File: src/rtl/sub_sched_pkg.sv
// Shared constants, ID-width helper and response record for the round-robin
// subtract scheduler.
package sub_sched_pkg;

  localparam int N_REQ_DEF = 4;
  localparam int WIDTH_DEF = 8;
  localparam int CNT_W_DEF = 16;

  // Ceiling log2; a 1-entry pool still gets a 1-bit ID.
  function automatic int clog2(input int n);
    int r;
    r = 1;
    for (int i = 1; i < 32; i++) begin
      if ((1 << i) < n) r = i + 1;
    end
    return r;
  endfunction

  localparam int ID_W_DEF = clog2(N_REQ_DEF);

  typedef struct packed {
    logic [ID_W_DEF-1:0]  id;
    logic [WIDTH_DEF-1:0] diff;
    logic                 overflow;
  } rsp_t;

endpackage

File: src/rtl/sub_rr_pick.sv
// Combinational round-robin picker: first set request at or after ptr,
// wrapping modulo N_REQ.
module rr_pick
  import sub_sched_pkg::*;
#(
  parameter int N_REQ = N_REQ_DEF,
  parameter int ID_W  = clog2(N_REQ_DEF)
) (
  input  logic [N_REQ-1:0] req_i,
  input  logic [ID_W-1:0]  ptr_i,
  output logic [N_REQ-1:0] grant_o,
  output logic [ID_W-1:0]  winner_o,
  output logic             any_o
);

  always_comb begin
    int idx;
    idx      = 0;
    grant_o  = '0;
    winner_o = '0;
    any_o    = 1'b0;
    // Scan backwards so the closest index to ptr is the last one written.
    for (int k = N_REQ - 1; k >= 0; k--) begin
      idx = (int'(ptr_i) + k) % N_REQ;
      if (req_i[idx]) begin
        winner_o = ID_W'(idx);
        any_o    = 1'b1;
      end
    end
    if (any_o) grant_o[winner_o] = 1'b1;
  end

endmodule

File: src/rtl/sub_rr_scheduler.sv
// Round-robin front end sharing one subtract/overflow unit among N_REQ
// requesters, with a single registered response slot and a debug op counter.
module sub_rr_scheduler
  import sub_sched_pkg::*;
#(
  parameter int N_REQ = N_REQ_DEF,
  parameter int WIDTH = WIDTH_DEF,
  parameter int ID_W  = clog2(N_REQ_DEF),
  parameter int CNT_W = CNT_W_DEF
) (
  input  logic                   clk,
  input  logic                   rst,
  input  logic [N_REQ-1:0]       req_valid,
  output logic [N_REQ-1:0]       req_ready,
  input  logic [N_REQ*WIDTH-1:0] req_a,
  input  logic [N_REQ*WIDTH-1:0] req_b,
  output logic                   rsp_valid,
  input  logic                   rsp_ready,
  output logic [ID_W-1:0]        rsp_id,
  output logic [WIDTH-1:0]       rsp_diff,
  output logic                   rsp_overflow,
  output logic [CNT_W-1:0]       op_count
);

  logic [ID_W-1:0]  ptr_q, ptr_d;
  logic             rsp_valid_q, rsp_valid_d;
  logic [ID_W-1:0]  rsp_id_q, rsp_id_d;
  logic [WIDTH-1:0] rsp_diff_q, rsp_diff_d;
  logic             rsp_ovf_q, rsp_ovf_d;
  logic [CNT_W-1:0] cnt_q, cnt_d;

  logic [N_REQ-1:0] grant;
  logic [ID_W-1:0]  winner;
  logic             any_req;
  logic             slot_free;
  logic             accept;
  logic             drain;
  logic [WIDTH-1:0] a_w, b_w, diff_w;
  logic             ovf_w;

  rr_pick #(
    .N_REQ (N_REQ),
    .ID_W  (ID_W)
  ) u_pick (
    .req_i    (req_valid),
    .ptr_i    (ptr_q),
    .grant_o  (grant),
    .winner_o (winner),
    .any_o    (any_req)
  );

  // The slot can take a new result whenever it is empty or being drained now.
  assign slot_free = !rsp_valid_q || rsp_ready;
  assign accept    = slot_free && any_req;
  assign drain     = rsp_valid_q && rsp_ready;
  assign req_ready = slot_free ? grant : '0;

  assign a_w    = req_a[int'(winner)*WIDTH +: WIDTH];
  assign b_w    = req_b[int'(winner)*WIDTH +: WIDTH];
  assign diff_w = a_w - b_w;
  assign ovf_w  = (a_w[WIDTH-1] != b_w[WIDTH-1]) && (diff_w[WIDTH-1] != a_w[WIDTH-1]);

  always_comb begin
    ptr_d       = ptr_q;
    rsp_valid_d = rsp_valid_q;
    rsp_id_d    = rsp_id_q;
    rsp_diff_d  = rsp_diff_q;
    rsp_ovf_d   = rsp_ovf_q;
    cnt_d       = cnt_q;

    if (accept) begin
      rsp_valid_d = 1'b1;
      rsp_id_d    = winner;
      rsp_diff_d  = diff_w;
      rsp_ovf_d   = ovf_w;
      ptr_d       = (winner == ID_W'(N_REQ - 1)) ? '0 : winner + 1'b1;
    end else if (drain) begin
      rsp_valid_d = 1'b0;
    end

    if (drain && (cnt_q != {CNT_W{1'b1}})) cnt_d = cnt_q + 1'b1;
  end

  always_ff @(posedge clk or posedge rst) begin
    if (rst) begin
      ptr_q       <= '0;
      rsp_valid_q <= 1'b0;
      rsp_id_q    <= '0;
      rsp_diff_q  <= '0;
      rsp_ovf_q   <= 1'b0;
      cnt_q       <= '0;
    end else begin
      ptr_q       <= ptr_d;
      rsp_valid_q <= rsp_valid_d;
      rsp_id_q    <= rsp_id_d;
      rsp_diff_q  <= rsp_diff_d;
      rsp_ovf_q   <= rsp_ovf_d;
      cnt_q       <= cnt_d;
    end
  end

  assign rsp_valid    = rsp_valid_q;
  assign rsp_id       = rsp_id_q;
  assign rsp_diff     = rsp_diff_q;
  assign rsp_overflow = rsp_ovf_q;
  assign op_count     = cnt_q;

endmodule

File: config.mk
export PLATFORM = asap7
export DESIGN_NAME = sub_rr_scheduler
export DESIGN_NICKNAME = d
export VERILOG_FILES = /design/src/rtl/sub_sched_pkg.sv /design/src/rtl/sub_rr_pick.sv /design/src/rtl/sub_rr_scheduler.sv
export SDC_FILE = /design/constraint.sdc
export NUM_CORES = 1
export LEC_CHECK = 0
export BUFFER_PORTS_ARGS = -buffer_cell BUFx2_ASAP7_75t_R
export CAP_MARGIN = 15
export CORE_MARGIN = 1.5
export CORE_UTILIZATION = 46
export CORNER = WC
export CTS_CLUSTER_DIAMETER = 25
export DETAILED_ROUTE_END_ITERATION = 10
export PLACE_DENSITY_LB_ADDON = 0.12
export SYNTH_ARGS = -nofsm -noshare
export SYNTH_HDL_FRONTEND = slang
export SYNTH_SLANG_ARGS = --single-unit
File: constraint.sdc
# times in ps, capacitances in fF
create_clock -name clk -period 650 [get_ports clk]
set_input_delay 65 -clock clk [delete_from_list [all_inputs] [get_ports clk]]
set_output_delay 65 -clock clk [all_outputs]
set_load 3 [all_outputs]
After elaboration in Yosys (flattened, before gate mapping)
Cells that the tools add are included.
- register bits after elaboration: 90
- output and inout port bits: 62
- word-level logic and storage cells: 67
- add/sub/neg operators: 6
- magnitude comparators: 6
- eq/ne operators: 4
- shifts and indexed selects: 2
- muxes and demuxes: 27
- bitwise operators: 4
- reductions and logical operators: 12
- operators by type and width (operator ; count):
    32-bit 2-to-1 mux ; 5
    32-bit by 3-bit adder with 32-bit output (second input constant) ; 2
    32-bit by 32-bit variable part select with 8-bit output ; 2
    32-bit by 1-bit adder with 32-bit output (second input constant) ; 1
    32-bit by 2-bit adder with 32-bit output (second input constant) ; 1
    32-bit by 2-bit equality test with 1-bit output (second input constant) ; 1
    32-bit by 1-bit >= comparator with 1-bit output (second input constant) ; 1
    32-bit by 3-bit < comparator with 1-bit output (second input constant) ; 1
    16-bit by 1-bit adder with 16-bit output (second input constant) ; 1
    3-bit by 4-bit < comparator with 1-bit output (second input constant) ; 4
    16-bit inequality test (second input constant) ; 1
    1-bit 2-to-1 mux ; 15
    1-bit binary-select mux with 2-bit select ; 4
    4-bit 2-to-1 mux ; 2
    2-bit OR reduction ; 4
    8-bit subtractor ; 1
    1-bit logical AND ; 5
    1-bit AND ; 4
    1-bit demux with 2-bit select ; 1
    1-bit inequality test ; 2
    2-bit nonzero test ; 1
    1-bit logical NOT ; 1
    1-bit logical OR ; 1

Logic depth before layout (Yosys ltp)
- word-level depth: 16
- mapped depth: 14
- depth with buffers taken out: 11

Cells and area by module
A second synthesis with hierarchy kept.
- cells, all modules: 736
- area, all modules: 95.368 µm²
- by module, submodules not included (module ; instances ; cells an instance ; area each (µm²) ; sequential area each (µm²)):
    sub_rr_scheduler ; 1 ; 633 ; 85.760 ; 34.117
    rr_pick ; 1 ; 103 ; 9.608 ; 0.000

Least setup slack after synthesis
OpenSTA, ideal clock, no wires.
- path kind: reg2reg
- start point: register ptr_q[0]
- end point: register rsp_diff_q[7] (netlist: rsp_diff[7])
- library setup time: 34.1 ps
- arrival: 599.6 ps
- required time: 615.9 ps
- path slack: 16.3 ps
- stages on the path, launching flop included: 13
- path buffers: 1
- period minus slack after synthesis: 633.7 ps
- cells stage by stage: DFFASRHQNx1 > AO21x1 > NAND2x1 > BUFx2 > OA211x2 > AO211x2 > OA211x2 > AO211x2 > AND4x1 > OA21x2 > OA21x2 > XNOR2x1 > OA21x2
- cells in the longest elaborated chain, start to end: 10
- ends and longest elaborated chain (item ; line ; text):
    start: declaration ; sub_rr_scheduler.sv:25 ; logic [ID_W-1:0] ptr_q, ptr_d;
    start signal: assignment ; sub_rr_scheduler.sv:93 ; ptr_q <= ptr_d;
    32-bit by 3-bit adder with 32-bit output ; sub_rr_pick.sv:24 ; idx = (int'(ptr_i) + k) % N_REQ;
    1-bit binary-select mux with 2-bit select ; sub_rr_pick.sv:25 ; if (req_i[idx]) begin
    1-bit 2-to-1 mux (implied by the code) (2 in a row) ; sub_rr_pick.sv:25 ;
    32-bit 2-to-1 mux (4 in a row) ; sub_rr_pick.sv:25 ;
    32-bit by 32-bit variable part select with 8-bit output (on tied branches) ; sub_rr_scheduler.sv:58, sub_rr_scheduler.sv:59 ;
    8-bit subtractor ; sub_rr_scheduler.sv:60 ; assign diff_w = a_w - b_w;
    end signal: assignment ; sub_rr_scheduler.sv:96 ; rsp_diff_q <= rsp_diff_d;
    end: declaration ; sub_rr_scheduler.sv:28 ; logic [WIDTH-1:0] rsp_diff_q, rsp_diff_d;
Several ways; a longest one is shown, not always the timed one. The select of a mux whose other input is x is not followed.
A chain may end at the register's enable or synchronous reset.

Worst setup path in the final report
- start point: register ptr_q[1]
- end point: register rsp_diff_q[7] (netlist: rsp_diff[7])
Same word-level chain as after synthesis.

==> impl_results.md <==
* Rows at 35
* Root Buffer: BUFx2
* CTS Sinks at 32
* Mapped Area at 43.9 um^2
* Max Fclk at 1550 MHz
* Flop-to-flop setup slack at 4 ps
* # IOs at 133
* Sequential share of the synthesized area at 27.6%
* M2 usage in global routing at 15.4%
* Chip Height at 12.8 um
* Multi-input logic area at 25.8 um^2
* Worst Skew at 8.88 ps
* Ratio of final minimum period to clock period at 99.3%
* Number of global-route vias before repair at 3561
* Worst Setup End Kind: register
* Mean Syn Cell Area at 0.126 um^2
* Post-DR vias/cell at 6.30
* Starting Density at 47.8%
* Pre-antenna DRT Iters at 3
* Chip width at 12.8 um
* Worst EP arrival at 692 ps
* Power Density at 6950 nW/um^2
* CTS tree: built
* Area grow syn2layout at 31.5%
* Most used routing layer: M2
* DP Wirelength at 852 um
* Register area at 12.1 um^2
* Pin count of the biggest net entering global routing at 33
* Via Count at 3704
* Core Box Area at 91.9 um^2
* Grt ovf at 0
* CP Launch Type: register
* M4 Use GR at 2.88%
* Worst min path class: input port to async pin
* Slew headroom at 25.1%
* Power, Total at 0.000402 W
* Ys async rst share at 100%
* WL final at 1.04 mm
* Clock buffer depth at 2
* Initial detailed-routing violation count at 69
* H-tree Lvls at 2
* Mapped Cells at 349
* CP max FO at 21
* Final GP Congestion at 0.532
* Total CTS buffers at 5
* Transition time at the pin with the least slew margin at 240 ps
* Nets at 588
* Status: complete, no violations
* Finished Layout Cells at 588
* Pins Over Slew Limit at 0
* Fillers at 539
* Hold Slack at 30.4 ps
* Final setup viols at 0
* Port bufs at 132
* Synth cell types at 35
* Placed cell count at 570
* Peak VDD IR at 0.00231 V
* Critical path class: register to register
* Min Tclk post-route at 646 ps
* M3 Use GR at 14.3%
* First-pass GRT wire length at 1.62 mm
* Fin Setup TNS at 0 ps
* Hold Vio Cnt, Final at 0
* N_diodes at 0
* Max Cap Violations at 0
* Routed Antenna Nets at 0
* Die area at 163 um^2
* Clock-pin slew on the worst setup and hold paths at 51 ps
* Worst reg2reg path depth at 11
* Total Routing Usage GR at 7.38%
* Dpl ws at -0.487 ps
* WP data required at 697 ps
* RSZ-0062 raised after global routing: true
* Pleak at 576 nW
* Layout cell share with drive strength beyond 1 at 56.8%
* DR DRC count at 0
* Ys Warns at 1
* Crit path setup slack, layout at 4.49 ps
* Most frequently used flop master after synthesis: DFFASRHQNx1
* Clk Latency, worst-skew pair at 77 ps
* Synth Register Bits at 32
* Routed length per instance at 1.77 um
cell type report:
cell class / count / area share [%]
clock inverters: 1 / 0.126
multi-input cells: 224 / 44.7
tie cells: 32 / 2.42
repair buffers: 178 / 23.8
clock buffers: 7 / 1.11
well taps: 70 / 3.53
flip-flops and latches: 32 / 21.0
inverters: 44 / 3.36
final timing paths:
| kind | from | end |
|---|---|---|
| worst min-delay path | rst | op_count[7] |
| worst min register to register | ptr_q[19] | ptr_q[19] |
| worst max-delay path | ptr_q[1] | rsp_diff[7] |
| worst max register to register | ptr_q[1] | rsp_diff[7] |
| max in group asynchronous | rst | rsp_diff[6] |
| min in group clk | rsp_ready | rsp_valid |
Yosys cell counts, types with 8 or more instances:
| cell | instances | share of area, % |
|---|---|---|
| OA21x2 | 18 | 4.2 |
| AOI211x1 | 12 | 4.8 |
| XNOR2x2 | 15 | 5.5 |
| INVx1 | 44 | 4.4 |
| NAND2x1 | 19 | 3.8 |
| AND3x1 | 9 | 1.8 |
| OAI21x1 | 12 | 3.2 |
| AO21x1 | 25 | 5.0 |
| OA211x2 | 29 | 7.7 |
| OR2x2 | 10 | 2.0 |
| DFFASRHQNx1 | 32 | 28 |
| AND2x2 | 16 | 3.2 |
| AOI21x1 | 8 | 2.1 |
| BUFx2 | 41 | 6.8 |
| OR3x1 | 14 | 2.8 |
flip-flops by register name, summed over array words and instances, names as in the netlist:
| signal | cells |
|---|---|
| rsp_diff | 8 |
| ptr_q | 3 |
| rsp_valid | 1 |
| op_count | 16 |
| rsp_overflow | 1 |
| rsp_id | 3 |
what timing repair did:
action / in CTS / in global routing
setup endpoints to repair: 4 / 4
pin swaps: 1 / 4
setup buffers: 1 / 7
resized for setup: 1 / 7
hold buffers: 0 / 0
gates cloned: 1 / 1
per-layer routing:
layer / vias to the layer above / share of wire (%) / routed length [um]
M1: 1472 / - / -
M2: 1934 / 36 / 376
M3: 209 / 46 / 480
M4: 89 / 9.0 / 93
M5: 0 / 8.4 / 87
M6: 0 / 0 / 0
M7: - / 0 / 0
power breakdown:
group / total (W) / internal, W / switching [W]
registers: 0.0000793 / 0.0000672 / 0.0000120
logic: 0.000294 / 0.000158 / 0.000135
clock network: 0.0000285 / 0.0000129 / 0.0000157
total: 0.000402 / 0.000239 / 0.000162
per-stage QoR:
stage | utilization (%) | cell area [um^2]
2_1_floorplan | - | 45.3
3_3_place_gp | 60.9 | 55.9
3_5_place_dp | 60.9 | 55.9
4_1_cts | 61.9 | 56.9
5_1_grt | 62.9 | 57.8
6_report | 62.9 | 57.8
logic make-up (layout without fill, tap and decap cells):
family                     Yosys count  count (layout)  synth area share, %
other                                1              32               0.0996
DFF                                 32              32                 27.6
xor gates and xnor gates            21              21                 7.74
buffers and inverters               93             230                 14.0
and+or+nand+nor                     81              81                 16.4
adders and majority gates            3               3                0.896
AOI/OAI and AO/OA                  118             119                 33.2
worst max-delay path, cell delays in order, from the launching register on:
cell         delay, ps
DFFASRHQNx1        123
OA211x2             65
BUFx4f              46
OA211x2             55
AO211x2             38
OA211x2             64
MAJx2               50
AO21x1              34
OA21x2              40
OA21x2              46
XNOR2x1             20
OA21x2              33
cells in the final DEF, fill, tap and decap left out, types with 2 or more instances in the layout:
cell type and n:
NAND2x1 18, BUFx2 169, OR3x1 14, DFFASRHQNx1 32, AO211x2 7, AO221x1 2, OA21x2 18, AND3x1 9
AND4x1 2, XOR2x2 4, AOI211x1 12, OAI21x1 12, OR4x1 3, OR2x2 10, MAJx2 3, AO21x1 24
AND2x2 16, XNOR2x1 2, NOR2x1 6, TIEHIx1 32, INVx1 43, BUFx3 5, AOI21x1 8, BUFx6f 8
BUFx4f 2, XNOR2x2 15, OA211x2 29
(Power assumes the default switching activity.)
